$ cat config.mk
export PLATFORM = asap7
export DESIGN_NAME = vga_fb_arbiter
export DESIGN_NICKNAME = d
export VERILOG_FILES = /design/src/rtl/vga_fb_arbiter.sv
export SDC_FILE = /design/constraint.sdc
export NUM_CORES = 1
export LEC_CHECK = 0
export ABC_AREA = 1
export ABC_CLOCK_PERIOD_IN_PS = 200
export BUFFER_PORTS_ARGS = -buffer_cell BUFx2_ASAP7_75t_R
export CAP_MARGIN = 20
export CORE_ASPECT_RATIO = 0.75
export CORE_UTILIZATION = 50
export CORNER = BC
export CTS_CLUSTER_SIZE = 24
export DETAILED_ROUTE_END_ITERATION = 8
export PLACE_DENSITY = 0.92
export SKIP_LAST_GASP = 1
export SYNTH_ARGS = -nofsm -noshare
export SYNTH_HDL_FRONTEND = slang
export SYNTH_SLANG_ARGS = --single-unit
$ cat constraint.sdc
# times in ps, capacitances in fF
create_clock -name clk -period 200 [get_ports clk]
set_input_delay 10 -clock clk [delete_from_list [all_inputs] [get_ports clk]]
set_output_delay 10 -clock clk [all_outputs]
set_load 3 [all_outputs]
$ cat src/rtl/vga_fb_arbiter.sv
// vga_fb_arbiter: single-port framebuffer arbiter with tear-free front/back buffer swap
module vga_fb_arbiter #(
    parameter int ADDR_W = 19,
    parameter int DATA_W = 12
) (
    input  logic              clk,
    input  logic              rst,
    input  logic              vblnk,
    input  logic              rd_req,
    input  logic [ADDR_W-1:0] rd_addr,
    output logic [DATA_W-1:0] rd_data,
    output logic              rd_valid,
    input  logic              wr_req,
    input  logic [ADDR_W-1:0] wr_addr,
    input  logic [DATA_W-1:0] wr_data,
    output logic              wr_ready,
    input  logic              swap_req,
    output logic              swap_pending,
    output logic              swap_done,
    output logic              front_buf,
    output logic              mem_en,
    output logic              mem_we,
    output logic [ADDR_W:0]   mem_addr,
    output logic [DATA_W-1:0] mem_wdata,
    input  logic [DATA_W-1:0] mem_rdata
);
    localparam logic [0:0] S_IDLE = 1'b0;
    localparam logic [0:0] S_PEND = 1'b1;
    logic [0:0]        r_state;
    logic              r_vblnk_q;
    logic              r_front;
    logic              r_swap_done;
    logic              r_rd_p;
    logic              r_rd_valid;
    logic              r_mem_en;
    logic              r_mem_we;
    logic [ADDR_W:0]   r_mem_addr;
    logic [DATA_W-1:0] r_mem_wdata;
    logic              w_edge;
    logic              w_pend;
    logic              w_swap;
    logic              w_rd;
    logic              w_wr;
    // display reads win; writes only in free cycles while no swap is waiting
    always_comb begin
        w_edge = vblnk && !r_vblnk_q;
        w_pend = r_state == S_PEND;
        w_swap = w_edge && (w_pend || swap_req);
        w_rd   = rd_req;
        w_wr   = !rd_req && wr_req && !w_pend;
    end
    // swap scheduler: a request waits for the next vblank rising edge, or swaps at once if it lands on it
    always_ff @(posedge clk) begin
        if (rst) begin
            r_state     <= S_IDLE;
            r_vblnk_q   <= 1'b0;
            r_front     <= 1'b0;
            r_swap_done <= 1'b0;
        end else begin
            r_vblnk_q   <= vblnk;
            r_swap_done <= w_swap;
            r_front     <= r_front ^ w_swap;
            r_state     <= (!w_edge && (w_pend || swap_req)) ? S_PEND : S_IDLE;
        end
    end
    // registered RAM command; buffer bit is frozen at issue so in-flight reads ignore a swap
    always_ff @(posedge clk) begin
        if (rst) begin
            r_mem_en    <= 1'b0;
            r_mem_we    <= 1'b0;
            r_mem_addr  <= '0;
            r_mem_wdata <= '0;
            r_rd_p      <= 1'b0;
            r_rd_valid  <= 1'b0;
        end else begin
            r_mem_en   <= w_rd || w_wr;
            r_mem_we   <= w_wr;
            r_rd_p     <= w_rd;
            r_rd_valid <= r_rd_p;
            if (w_rd) begin
                r_mem_addr <= {r_front, rd_addr};
            end else if (w_wr) begin
                r_mem_addr  <= {~r_front, wr_addr};
                r_mem_wdata <= wr_data;
            end
        end
    end
    assign wr_ready     = !rd_req && !w_pend;
    assign rd_data      = mem_rdata;
    assign rd_valid     = r_rd_valid;
    assign swap_pending = w_pend;
    assign swap_done    = r_swap_done;
    assign front_buf    = r_front;
    assign mem_en       = r_mem_en;
    assign mem_we       = r_mem_we;
    assign mem_addr     = r_mem_addr;
    assign mem_wdata    = r_mem_wdata;
endmodule

Word-level counts from Yosys, hierarchy flattened
Cells that the tools add are included.
Storage, ports and cells
  output and inout bits: 51
  logic and storage cells: 30
  flip-flop bits (word level): 40
Cells by class
  reduce and logical (&&, ||, !) cells: 14
  multiplexer cells: 3
  bitwise logic cells: 3
Operator list (number)
  $mux W20: 2
  $logic_and A1 B1 Y1: 6
  $logic_not A1 Y1: 4
  $logic_or A1 B1 Y1: 2
  $not A1 Y1: 2
  $reduce_and A2 Y1: 1
  $reduce_bool A2 Y1: 1
  $mux W1: 1
  $xor A1 B1 Y1: 1

Logic depth before layout (Yosys ltp)
Gate-level depths: netlist of the first run.
  depth in word-level cells: 5
  depth in mapped cells: 6
  mapped depth without buffers: 4

Least setup slack after synthesis of the first run
No wires, ideal clock.
  kind: flip-flop to flip-flop
  start point: register r_state (netlist: swap_pending)
  end point: register r_mem_addr[0] (netlist: mem_addr[0])
  data required time: 184.9 ps
  buffers on the path: 1
  path slack: 57.4 ps
  arrival time: 127.4 ps
  cell stages (with the launch flop): 6
  period minus slack after synthesis: 142.6 ps
  library setup time: 15.1 ps
  cell sequence: DFFHQNx1 > AOI21x1 > BUFx6f > AOI21x1 > INVx2 > NOR2x2
On the way
  cells in the longest elaborated chain, start to end: 3
Ends and longest elaborated chain
  start, declared: RTL line 29  | logic [0:0] r_state;
  start signal, assigned: RTL line 63  | r_state <= (!w_edge && (w_pend || swap_req)) ? S_PEND : S_IDLE;
  $logic_not A1 Y1: RTL line 50  | w_wr = !rd_req && wr_req && !w_pend;
  $logic_and A1 B1 Y1: RTL line 50
  $reduce_bool A2 Y1 (no line)
  end signal, assigned: RTL line 81  | r_mem_addr <= {r_front, rd_addr};
  end signal, assigned: RTL line 83  | r_mem_addr <= {~r_front, wr_addr};
  end, declared: RTL line 37  | logic [ADDR_W:0] r_mem_addr;
Every way passes these cells.
A chain may end at the register's enable or synchronous reset.

Worst setup path after layout of the first run
  start point: register r_state (netlist: swap_pending)
  end point: output wr_ready
On the way
  cells in the longest elaborated chain, start to end: 2
Ends and longest elaborated chain
  $logic_not A1 Y1: RTL line 88  | assign wr_ready = !rd_req && !w_pend;
  $logic_and A1 B1 Y1: RTL line 88
  end, declared: RTL line 16  | output logic wr_ready,
Every way passes these cells.

==> metrics, run 1 <==
outcome=finished clean; global router's overall resource usage=8.23%; transition time at the pin with the least slew margin=about 110 ps; count of boundary I/O pins=roughly 120; most common library cell in the layout ignoring fill and taps=BUFx2_ASAP7_75t_R; number of logic stages on the critical path including buffering=3; worst min-delay path category=primary input to flip-flop; critical path class=flip-flop to primary output; maximum number of pins on one net before global-route repair=42; Reg-to-Reg End=mem_addr[7]; count of vias placed by the detailed router=2770; Initial Utilization=between 50% and 60%; final weighted congestion in routability-driven placement=between 0.5 and 0.6; remaining number of nets flagged by the antenna check after routing=0; CTS-repair resized insts=0; Antenna diodes=0; TritonCTS buffer count=5; I/O Buffers=94; reg2reg start=swap_pending; largest stage delay on the critical path=between 50 and 60 ps; die footprint=around 110 µm²; M4 usage in global routing=under 10%; M2 Resource Use GR=between 10% and 20%; reg2reg path depth=5; category of cells accounting for the largest share of critical-path delay=flip-flops; worst-case clock skew=3.06 ps; buffers inserted during post-CTS setup optimization=0; global-route wire length before repair=between 1000 and 1500 µm; commonest cells after routing, fill and taps aside=166 x BUFx2_ASAP7_75t_R, 62 x INVx1_ASAP7_75t_R, 40 x DFFHQNx1_ASAP7_75t_R, 34 x AOI21x1_ASAP7_75t_R, 32 x OAI21x1_ASAP7_75t_R; synthesized area per cell=about 0.12 µm²; Worst Setup End Kind=primary output; layout filler cell count=between 300 and 400; highest fanout seen on the critical path=14; worst slack at placement=between 40 and 50 ps; RSZ-0062 raised after global routing=no; worst-case register-to-register setup slack=43 ps; Worst IR Drop VDD=approximately 6.2 mV; aggregate global routing overflow=0; count of nets after finishing=between 500 and 600; netlist area before placement=around 36 µm²; busiest layer in global routing=M3; DIE HEIGHT=9.33 µm; upper clock frequency limit=~5300 MHz; Final Critical Period=187 ps; Setup violations, final=0; via density per instance=~5.6; post-synthesis sequential element count=40; Cells after Synth=about 300; count of final max-slew check failures=0; via count of the first global-routing pass=approximately 2.9k; clock net sink count=40; count of unresolved DRC violations after routing=0; post-route setup slack=~13 ps; clock-pin slew on the worst setup and hold paths=~30 ps; number of core rows=26; Pwr Total=approximately 0.0008 W; Warnings, synthesis=1; final routed wire length divided by cell count=roughly 1.4 µm; placeable core region=68.2 µm²; Max transition margin=65.4%; cell breakdown of the critical path=INVx3 > NOR2x2 > BUFx2; die width=11.8 µm; Worst Hold End=swap_pending; number of different library cells in the post-synthesis netlist=18; slowest cell on the critical path=DFFHQNx1_ASAP7_75t_R; Cells on Worst Hold Path=4; fin util=69.7%; power density over the cells=approximately 17000 mW/mm²; count of hold-fix buffers inserted at cts=66; 1st-iter DRT viols=55; TritonCTS clock tree=built; H-tree depth=2; post-route clock period utilization=93.5%; share of layout cells above drive strength 1=48.0%; TritonRoute pass-1 iters=4; Static Leak=~27 nW; Root Buffer Master=BUFx2_ASAP7_75t_R; insertion delay to the later sink of the worst-skew pair=approximately 39 ps; Final Hold Viols=0; worst path required time=around 190 ps; half-perimeter wire length after detailed placement=just over 500 µm; setup TNS after final layout=0 ps; number of buffers on the longest clock path=2; total of max-cap violations=0; worst path buffer plus inverter count=2; element type at the critical path start=flip-flop; routing usage on M3=16.8%; Worst EP arrival=around 180 ps; Detailed Route WL=approximately 720 µm; Syn-to-layout area delta=32.9%; hold_sp=vblnk; Seq/Total Area, Yosys=between 30% and 40%; nets in the synthesized netlist=371
per-stage QoR:
step	instances	cell area, µm²	hold slack (ps)
2_1_floorplan	303	35.8	12.2
3_3_place_gp	424	41.8	20.1
3_5_place_dp	424	41.8	20.1
4_1_cts	498	47.6	0.546
5_1_grt	498	47.6	1.15
6_report	498	47.6	2.15
report_power, final:
part	switching [W]	internal [W]	leakage [nW]	total [W]
clock	0.000109	0.000111	0.799	0.000221
sequential	0.0000134	0.000324	6.45	0.000337
combinational	0.000142	0.000107	19.5	0.000249
total	0.000264	0.000543	26.7	0.000807
cell usage after synthesis:
cell / instances / share of area, %
AND2x2_ASAP7_75t_R: 1 / 0.24
AND3x1_ASAP7_75t_R: 3 / 0.73
AOI21x1_ASAP7_75t_R: 34 / 11
BUFx2_ASAP7_75t_R: 15 / 3.1
BUFx3_ASAP7_75t_R: 4 / 0.98
BUFx4f_ASAP7_75t_R: 1 / 0.33
BUFx5_ASAP7_75t_R: 1 / 0.33
BUFx6f_ASAP7_75t_R: 9 / 3.7
DFFHQNx1_ASAP7_75t_R: 40 / 33
INVx1_ASAP7_75t_R: 62 / 7.6
INVx2_ASAP7_75t_R: 19 / 3.1
INVx3_ASAP7_75t_R: 1 / 0.20
NAND2x1_ASAP7_75t_R: 24 / 5.9
NAND3x1_ASAP7_75t_R: 13 / 5.8
NOR2x1_ASAP7_75t_R: 24 / 5.9
NOR2x2_ASAP7_75t_R: 19 / 7.7
OAI21x1_ASAP7_75t_R: 32 / 10
XOR2x2_ASAP7_75t_R: 1 / 0.45
logic make-up after synthesis:
group           share of synthesized area [%]
xor+xnor                                0.448
simple gates                             26.3
flops                                    32.6
buf+inv                                  19.2
compound gates                           21.5
state kept, by name, summed over array words and instances, names as in the netlist:
register and cells:
front_buf 1, mem_addr 20, mem_en 1, mem_wdata 12, mem_we 1, r_rd_p 1
r_vblnk_q 1, rd_valid 1, swap_done 1, swap_pending 1
how the worst max path moves through the flow:
stage,from,endpoint,slack (ps)
after CTS,swap_pending,wr_ready,14
after detailed placement,rd_req,mem_wdata[8],44
after global routing,swap_pending,wr_ready,7
after global placement,rd_req,mem_wdata[1],47
after floorplan,swap_pending,mem_addr[0],57
final,swap_pending,wr_ready,13
cell type report:
type / count / area (µm²) / share of cell area (%)
Tap cell: 52 / 1.52 / 3.19
Multi-Input combinational cell: 151 / 17.3 / 36.3
Clock inverter: 1 / 0.102 / 0.214
Sequential cell: 40 / 11.7 / 24.5
Inverter: 82 / 3.89 / 8.18
Timing Repair Buffer: 165 / 12.3 / 25.8
Clock buffer: 7 / 0.875 / 1.84
layer usage:
metal  up-vias  routed length [µm]
M7           -                   0
M6           0                   0
M5           4                  64
M4          86                  83
M3         151                 351
M2        1367                 216
M1        1162                   -
worst reg2reg max path, delay by kind of cell, from the launching register on:
| kind | cells | stage delay, ps |
|---|---|---|
| simple gates | 1 | 7 |
| buf+inv | 2 | 38 |
| flops | 1 | 57 |
| compound gates | 2 | 48 |
Power figures use the tool's default switching activity.
==> run 2, diff against run 1 <==
- ABC_CLOCK_PERIOD_IN_PS: 200 -> 163
- CORE_UTILIZATION: 50 -> 45
- PLACE_DENSITY: 0.92 -> 0.88
- clock period: 200 -> 163 ps (I/O delays scaled with it)
==> metrics, run 2 (synthesis gave the netlist of run 1 again) <==
outcome=finished clean; count of nets after finishing=526 (+2.5%); total of max-cap violations=0 (unchanged); busiest layer in global routing=M3; cell breakdown of the critical path=INVx3 > NOR2x2 > BUFx3 > NAND3x1 > AOI21x1 > BUFx2; Largest register FFs=20 (unchanged); switching part of the total=33.1% (+0.38 points); setup TNS after final layout=0 ps (unchanged); die footprint=120 µm² (+8.9%); Detailed Route WL=738 µm (+3.2%); element type at the critical path start=flip-flop; via density per instance=5.42 (-2.6%); proportion of power drawn by flip-flops and latches=44.3% (+2.5 points); switching pwr=0.000310 W (+17%); TritonCTS clock tree=built; count of boundary I/O pins=119 (unchanged); M4 usage in global routing=2.79% (-1.7 points); share of layout cells above drive strength 1=49.6% (+1.6 points); Worst EP arrival=184 ps (+7 ps); final weighted congestion in routability-driven placement=0.558 (+0.16%); Final Hold Viols=0 (unchanged); M2 Resource Use GR=14.9% (+0.40 points); Pwr Total=0.000935 W (+16%); worst-case clock skew=3.10 ps (+0.0346 ps); clock group share of total power=22.3% (-5.0 points); final routed wire length divided by cell count=1.44 µm (about the same); post-route clock period utilization=between 90 and 100%; Antenna diodes=0 (unchanged); transition time at the pin with the least slew margin=62.4 ps (-48.5 ps); layout filler cell count=410 (+20%); via count of the first global-routing pass=2901 (+1.6%); highest fanout seen on the critical path=13 (-1); worst path required time=195 ps (+5 ps); upper clock frequency limit=6580 MHz; clock net sink count=40 (unchanged); Max transition margin=80.5% (+15 points); number of core rows=28 (+7.7%); clock-pin slew on the worst setup and hold paths=27 ps (-3 ps); global router's overall resource usage=7.80% (-0.42 points); slowest cell on the critical path=DFFHQNx2_ASAP7_75t_R; Root Buffer Master=BUFx2_ASAP7_75t_R; H-tree depth=2 (unchanged); category of cells accounting for the largest share of critical-path delay=buffers and inverters; power density over the cells=19300 mW/mm² (+14%); TritonCTS buffer count=5 (unchanged); cell total after placement=432 (+1.9%); fin util=62.6% (-7.1 points); worst path buffer plus inverter count=3 (+1); count of vias placed by the detailed router=2784 (+0.51%); Static Leak=27.4 nW (+2.5%); routing usage on M3=15.7% (-1.1 points); DIE HEIGHT=9.73 µm (+4.3%); maximum number of pins on one net before global-route repair=26 (-38%); remaining number of nets flagged by the antenna check after routing=0 (unchanged); I/O Buffers=94 (unchanged); 1st-iter DRT viols=39 (-29%); commonest cells after routing, fill and taps aside=174 x BUFx2_ASAP7_75t_R, 62 x INVx1_ASAP7_75t_R, 39 x DFFHQNx1_ASAP7_75t_R, 34 x AOI21x1_ASAP7_75t_R, 32 x OAI21x1_ASAP7_75t_R; count of unresolved DRC violations after routing=0 (unchanged); Worst Setup End Kind=flip-flop; TritonRoute pass-1 iters=2 (-2); Setup violations, final=0 (unchanged); largest stage delay on the critical path=55 ps (about the same); proportion of power drawn by combinational gates=33.5% (+2.6 points); Worst IR Drop VDD=6.67 mV (+8.2%); aggregate global routing overflow=0 (unchanged); critical path class=flip-flop to flip-flop; half-perimeter wire length after detailed placement=542 µm (+7.7%); global-route wire length before repair=1220 µm (+3.6%); placeable core region=77.6 µm² (+14%); die width=12.3 µm (+4.5%); number of buffers on the longest clock path=2 (unchanged); most common library cell in the layout ignoring fill and taps=BUFx2_ASAP7_75t_R; RSZ-0062 raised after global routing=no; Initial Utilization=46.2% (-6.3 points); Internal=0.000625 W (+15%); worst min-delay path category=primary input to flip-flop; Syn-to-layout area delta=35.6%; insertion delay to the later sink of the worst-skew pair=38 ps (about the same); number of non-filler instances in the completed layout=514 (+3.2%); Final Critical Period=about 150 ps; count of final max-slew check failures=0 (unchanged)
==> run 2: path summary, 6_finish.rpt <==
path,startpoint,endpoint,slack [ps],depth (start not counted)
max,swap_pending,mem_wdata[10],11,6
min,vblnk,r_vblnk_q,4,4
max reg2reg,swap_pending,mem_wdata[10],11,6
min reg2reg,r_rd_p,rd_valid,33,1
==> run 2: metrics by stage <==
stage                     hold slack (ps)  setup WS (ps)  cell area, µm²
after CTS                            3.15           7.60            48.5
after global placement               16.4           17.6            42.4
final                                4.20           11.1            48.6
after floorplan                      10.3           20.4            35.8
after detailed placement             16.4           14.4            42.4
after global routing                 2.78           4.82            48.6
==> run 2: final cells by class <==
class | count | area (µm²) | share of cell area, %
repair buffers | 178 | 13.4 | 27.6
well taps | 56 | 1.63 | 3.36
flip-flops and latches | 40 | 11.7 | 24.1
clock buffers | 7 | 0.671 | 1.38
multi-input cells | 151 | 17.3 | 35.6
inverters | 82 | 3.89 | 8.02
==> run 2: repair_timing <==
action	CTS	global route
hold endpoints to repair	36	0
resized for setup	0	1
setup buffers	1	0
endpoints found under the setup margin	1	1
cloned	0	0
pin swaps	0	0
hold buffers	74	0
==> run 2: power groups by stage <==
stage | registers [W] | logic (W) | clock network, W
2_1_floorplan | 0.000426 | 0.000217 | 0
3_3_place_gp | 0.000428 | 0.000266 | 0
3_5_place_dp | 0.000428 | 0.000270 | 0
4_1_cts | 0.000414 | 0.000313 | 0.000211
5_1_grt | 0.000416 | 0.000327 | 0.000220
6_report | 0.000414 | 0.000313 | 0.000208
==> run 2: routing by layer <==
layer	wire length [µm]	up-vias
M7	0	-
M6	0	0
M5	65	4
M4	62	82
M3	362	144
M2	247	1367
M1	-	1187
==> run 2: worst reg2reg max path: stages (launching register included) <==
cell and delay [ps]:
DFFHQNx2_ASAP7_75t_R 55, INVx3_ASAP7_75t_R 11, NOR2x2_ASAP7_75t_R 9, BUFx3_ASAP7_75t_R 30, NAND3x1_ASAP7_75t_R 16, AOI21x1_ASAP7_75t_R 10
BUFx2_ASAP7_75t_R 15
==> run 3, diff against run 2 <==
- CORE_UTILIZATION: 45 -> 29
- GPL_TIMING_DRIVEN: not set -> 0
- PLACE_DENSITY: 0.88 -> 0.65
==> metrics, run 3 (synthesis gave the netlist of run 1 again) <==
critical path class=flip-flop to flip-flop; insertion delay to the later sink of the worst-skew pair=42 ps (+4 ps); Cells on Worst Hold Path=5 (+1); Syn-to-layout area delta=45.7%; Reg-to-Reg End=mem_addr[1]; reg2reg start=swap_pending; TritonCTS clock tree=built; Static Leak=29.7 nW (+8.4%); TritonCTS buffer count=5 (unchanged); placed cell area=45.4 µm² (+7.0%); element type at the critical path start=flip-flop; Detailed Route WL=797 µm (+8.0%); final routed wire length divided by cell count=1.41 µm (-1.8%); area of all placed cells without fillers=52.2 µm² (+7.4%); outcome=finished clean; hold_sp=rst; Worst IR Drop VDD=3.73 mV (-44%); final hold slack=1.68 ps (-2.52 ps); count of nets after finishing=562 (+6.8%); post-route setup slack=6.21 ps (-4.84 ps); count of vias placed by the detailed router=2934 (+5.4%); Root Buffer Master=BUFx4_ASAP7_75t_R; total of max-cap violations=0 (unchanged); setup TNS after final layout=0 ps (unchanged); H-tree depth=2 (unchanged); proportion of power drawn by flip-flops and latches=41.6% (-2.7 points); fin util=43.1% (-19 points); Worst Setup End Kind=flip-flop; Worst EP arrival=192 ps (+9 ps); Max transition margin=84.4% (+3.9 points); final weighted congestion in routability-driven placement=0.533 (-4.6%); DIE HEIGHT=11.6 µm (+20%); via density per instance=5.19 (-4.1%); Internal=0.000663 W (+6.1%); die width=14.8 µm (+21%); Initial Utilization=29.6% (-17 points); post-route clock period utilization=96.2% (+3.0 points); count of final max-slew check failures=0 (unchanged); count of boundary I/O pins=119 (unchanged); worst-case clock skew=1.93 ps (-1.17 ps); Final Critical Period=157 ps (+4.84 ps); worst slack at placement=10.9 ps (-3.54 ps); RSZ-0062 raised after global routing=no; Largest register FFs=20 (unchanged); highest fanout seen on the critical path=10 (-3); aggregate global routing overflow=0 (unchanged); Worst Hold End=mem_addr[3]; 1st-iter DRT viols=8 (-79%); switching pwr=0.000332 W (+7.3%); worst path required time=199 ps (+4 ps); proportion of power drawn by combinational gates=34.7% (+1.2 points); reg2reg path depth=6 (unchanged); upper clock frequency limit=6380 MHz (-3.1%); transition time at the pin with the least slew margin=50.0 ps (-12.4 ps); most common library cell in the layout ignoring fill and taps=BUFx2_ASAP7_75t_R; number of buffers on the longest clock path=2 (unchanged); share of layout cells above drive strength 1=53.3% (+3.8 points); I/O Buffers=103 (+9.6%); count of unresolved DRC violations after routing=0 (unchanged); maximum number of pins on one net before global-route repair=13 (-50%); global router's overall resource usage=5.90% (-1.9 points); die footprint=172 µm² (+44%); worst-case register-to-register setup slack=6 ps (-5 ps); clock-pin slew on the worst setup and hold paths=19 ps (-8 ps); remaining number of nets flagged by the antenna check after routing=0 (unchanged); clock net sink count=40 (unchanged); Antenna diodes=0 (unchanged); Setup violations, final=0 (unchanged); Final Hold Viols=0 (unchanged); TritonRoute pass-1 iters=2 (unchanged); number of core rows=35 (+25%); half-perimeter wire length after detailed placement=610 µm (+13%); commonest cells after routing, fill and taps aside=194 x BUFx2_ASAP7_75t_R, 62 x INVx1_ASAP7_75t_R, 39 x DFFHQNx1_ASAP7_75t_R, 34 x AOI21x1_ASAP7_75t_R, 32 x OAI21x1_ASAP7_75t_R; worst min-delay path category=primary input to flip-flop; power density over the cells=19100 mW/mm² (-0.89%); switching part of the total=33.4% (+0.25 points); via count of the first global-routing pass=3124 (+7.7%); global-route wire length before repair=1340 µm (+9.7%); clock group share of total power=23.7% (+1.4 points); placeable core region=121 µm² (+56%)
[run 3: cell count changes in the layout (fill, tap and decap cells not counted), moves of 3 or more]
cell                before  now
BUFx2_ASAP7_75t_R      174  194
BUFx4_ASAP7_75t_R        0    5
BUFx3_ASAP7_75t_R        5    9
BUFx6f_ASAP7_75t_R       5    9
BUFx4f_ASAP7_75t_R       0    3
[run 3: final cells by class]
cell class,instances,area [µm²]
plain buffers,30,2.99
clock buffers,7,0.744
clock inverters,1,0.0729
fillers,629,68.8
inverters,82,3.89
multi-input cells,151,17.3
flip-flops and latches,40,11.7
well taps,70,2.04
repair buffers,184,13.5
[run 3: critical path, stage by stage, from the launching register on]
cell                  delay, ps
DFFHQNx2_ASAP7_75t_R         47
BUFx3_ASAP7_75t_R            19
AOI21x1_ASAP7_75t_R          25
BUFx6f_ASAP7_75t_R           25
NOR2x1_ASAP7_75t_R           12
NOR2x1_ASAP7_75t_R            8
BUFx2_ASAP7_75t_R            13
[run 3: power by group through the flow]
stage | clock network [W] | registers, W | logic [W]
final | 0.000236 | 0.000414 | 0.000346
after global routing | 0.000253 | 0.000415 | 0.000363
after CTS | 0.000243 | 0.000414 | 0.000346
after detailed placement | 0 | 0.000428 | 0.000298
after global placement | 0 | 0.000428 | 0.000296
after floorplan | 0 | 0.000426 | 0.000217
[run 3: stage by stage]
| stage | std cells | power, W |
|---|---|---|
| floorplan | 303 | 0.000643 |
| global placement | 476 | 0.000724 |
| detailed placement | 476 | 0.000726 |
| CTS | 562 | 0.00100 |
| global route | 565 | 0.00103 |
| finish | 565 | 0.000996 |
[run 3: worst max-delay path by stage]
stage / start / end / slack, ps / cells after the start
2_1_floorplan: swap_pending / mem_addr[0] / 20 / 5
3_3_place_gp: swap_pending / mem_addr[5] / 11 / 5
3_5_place_dp: swap_pending / mem_addr[17] / 11 / 5
4_1_cts: swap_pending / wr_ready / 3 / 4
5_1_grt: swap_pending / mem_addr[1] / 1 / 6
6_report: swap_pending / mem_addr[1] / 6 / 6
[run 3: metal layers]
layer  up-vias  routed length, µm  track usage (%)
M2        1443                302             12.1
M5           0                 70             2.94
M4          85                 54             2.07
M3         146                369             11.8
M6           0                  0                0
M1        1260                  -                -
M7           -                  0                0
[run 3: timing repair]
item / CTS / global route
setup buffers: 2 / 3
hold buffers: 76 / 0
endpoints found under the hold margin: 37 / 0
pin swaps: 0 / 0
setup endpoints to repair: 1 / 1
gates resized for setup: 1 / 0
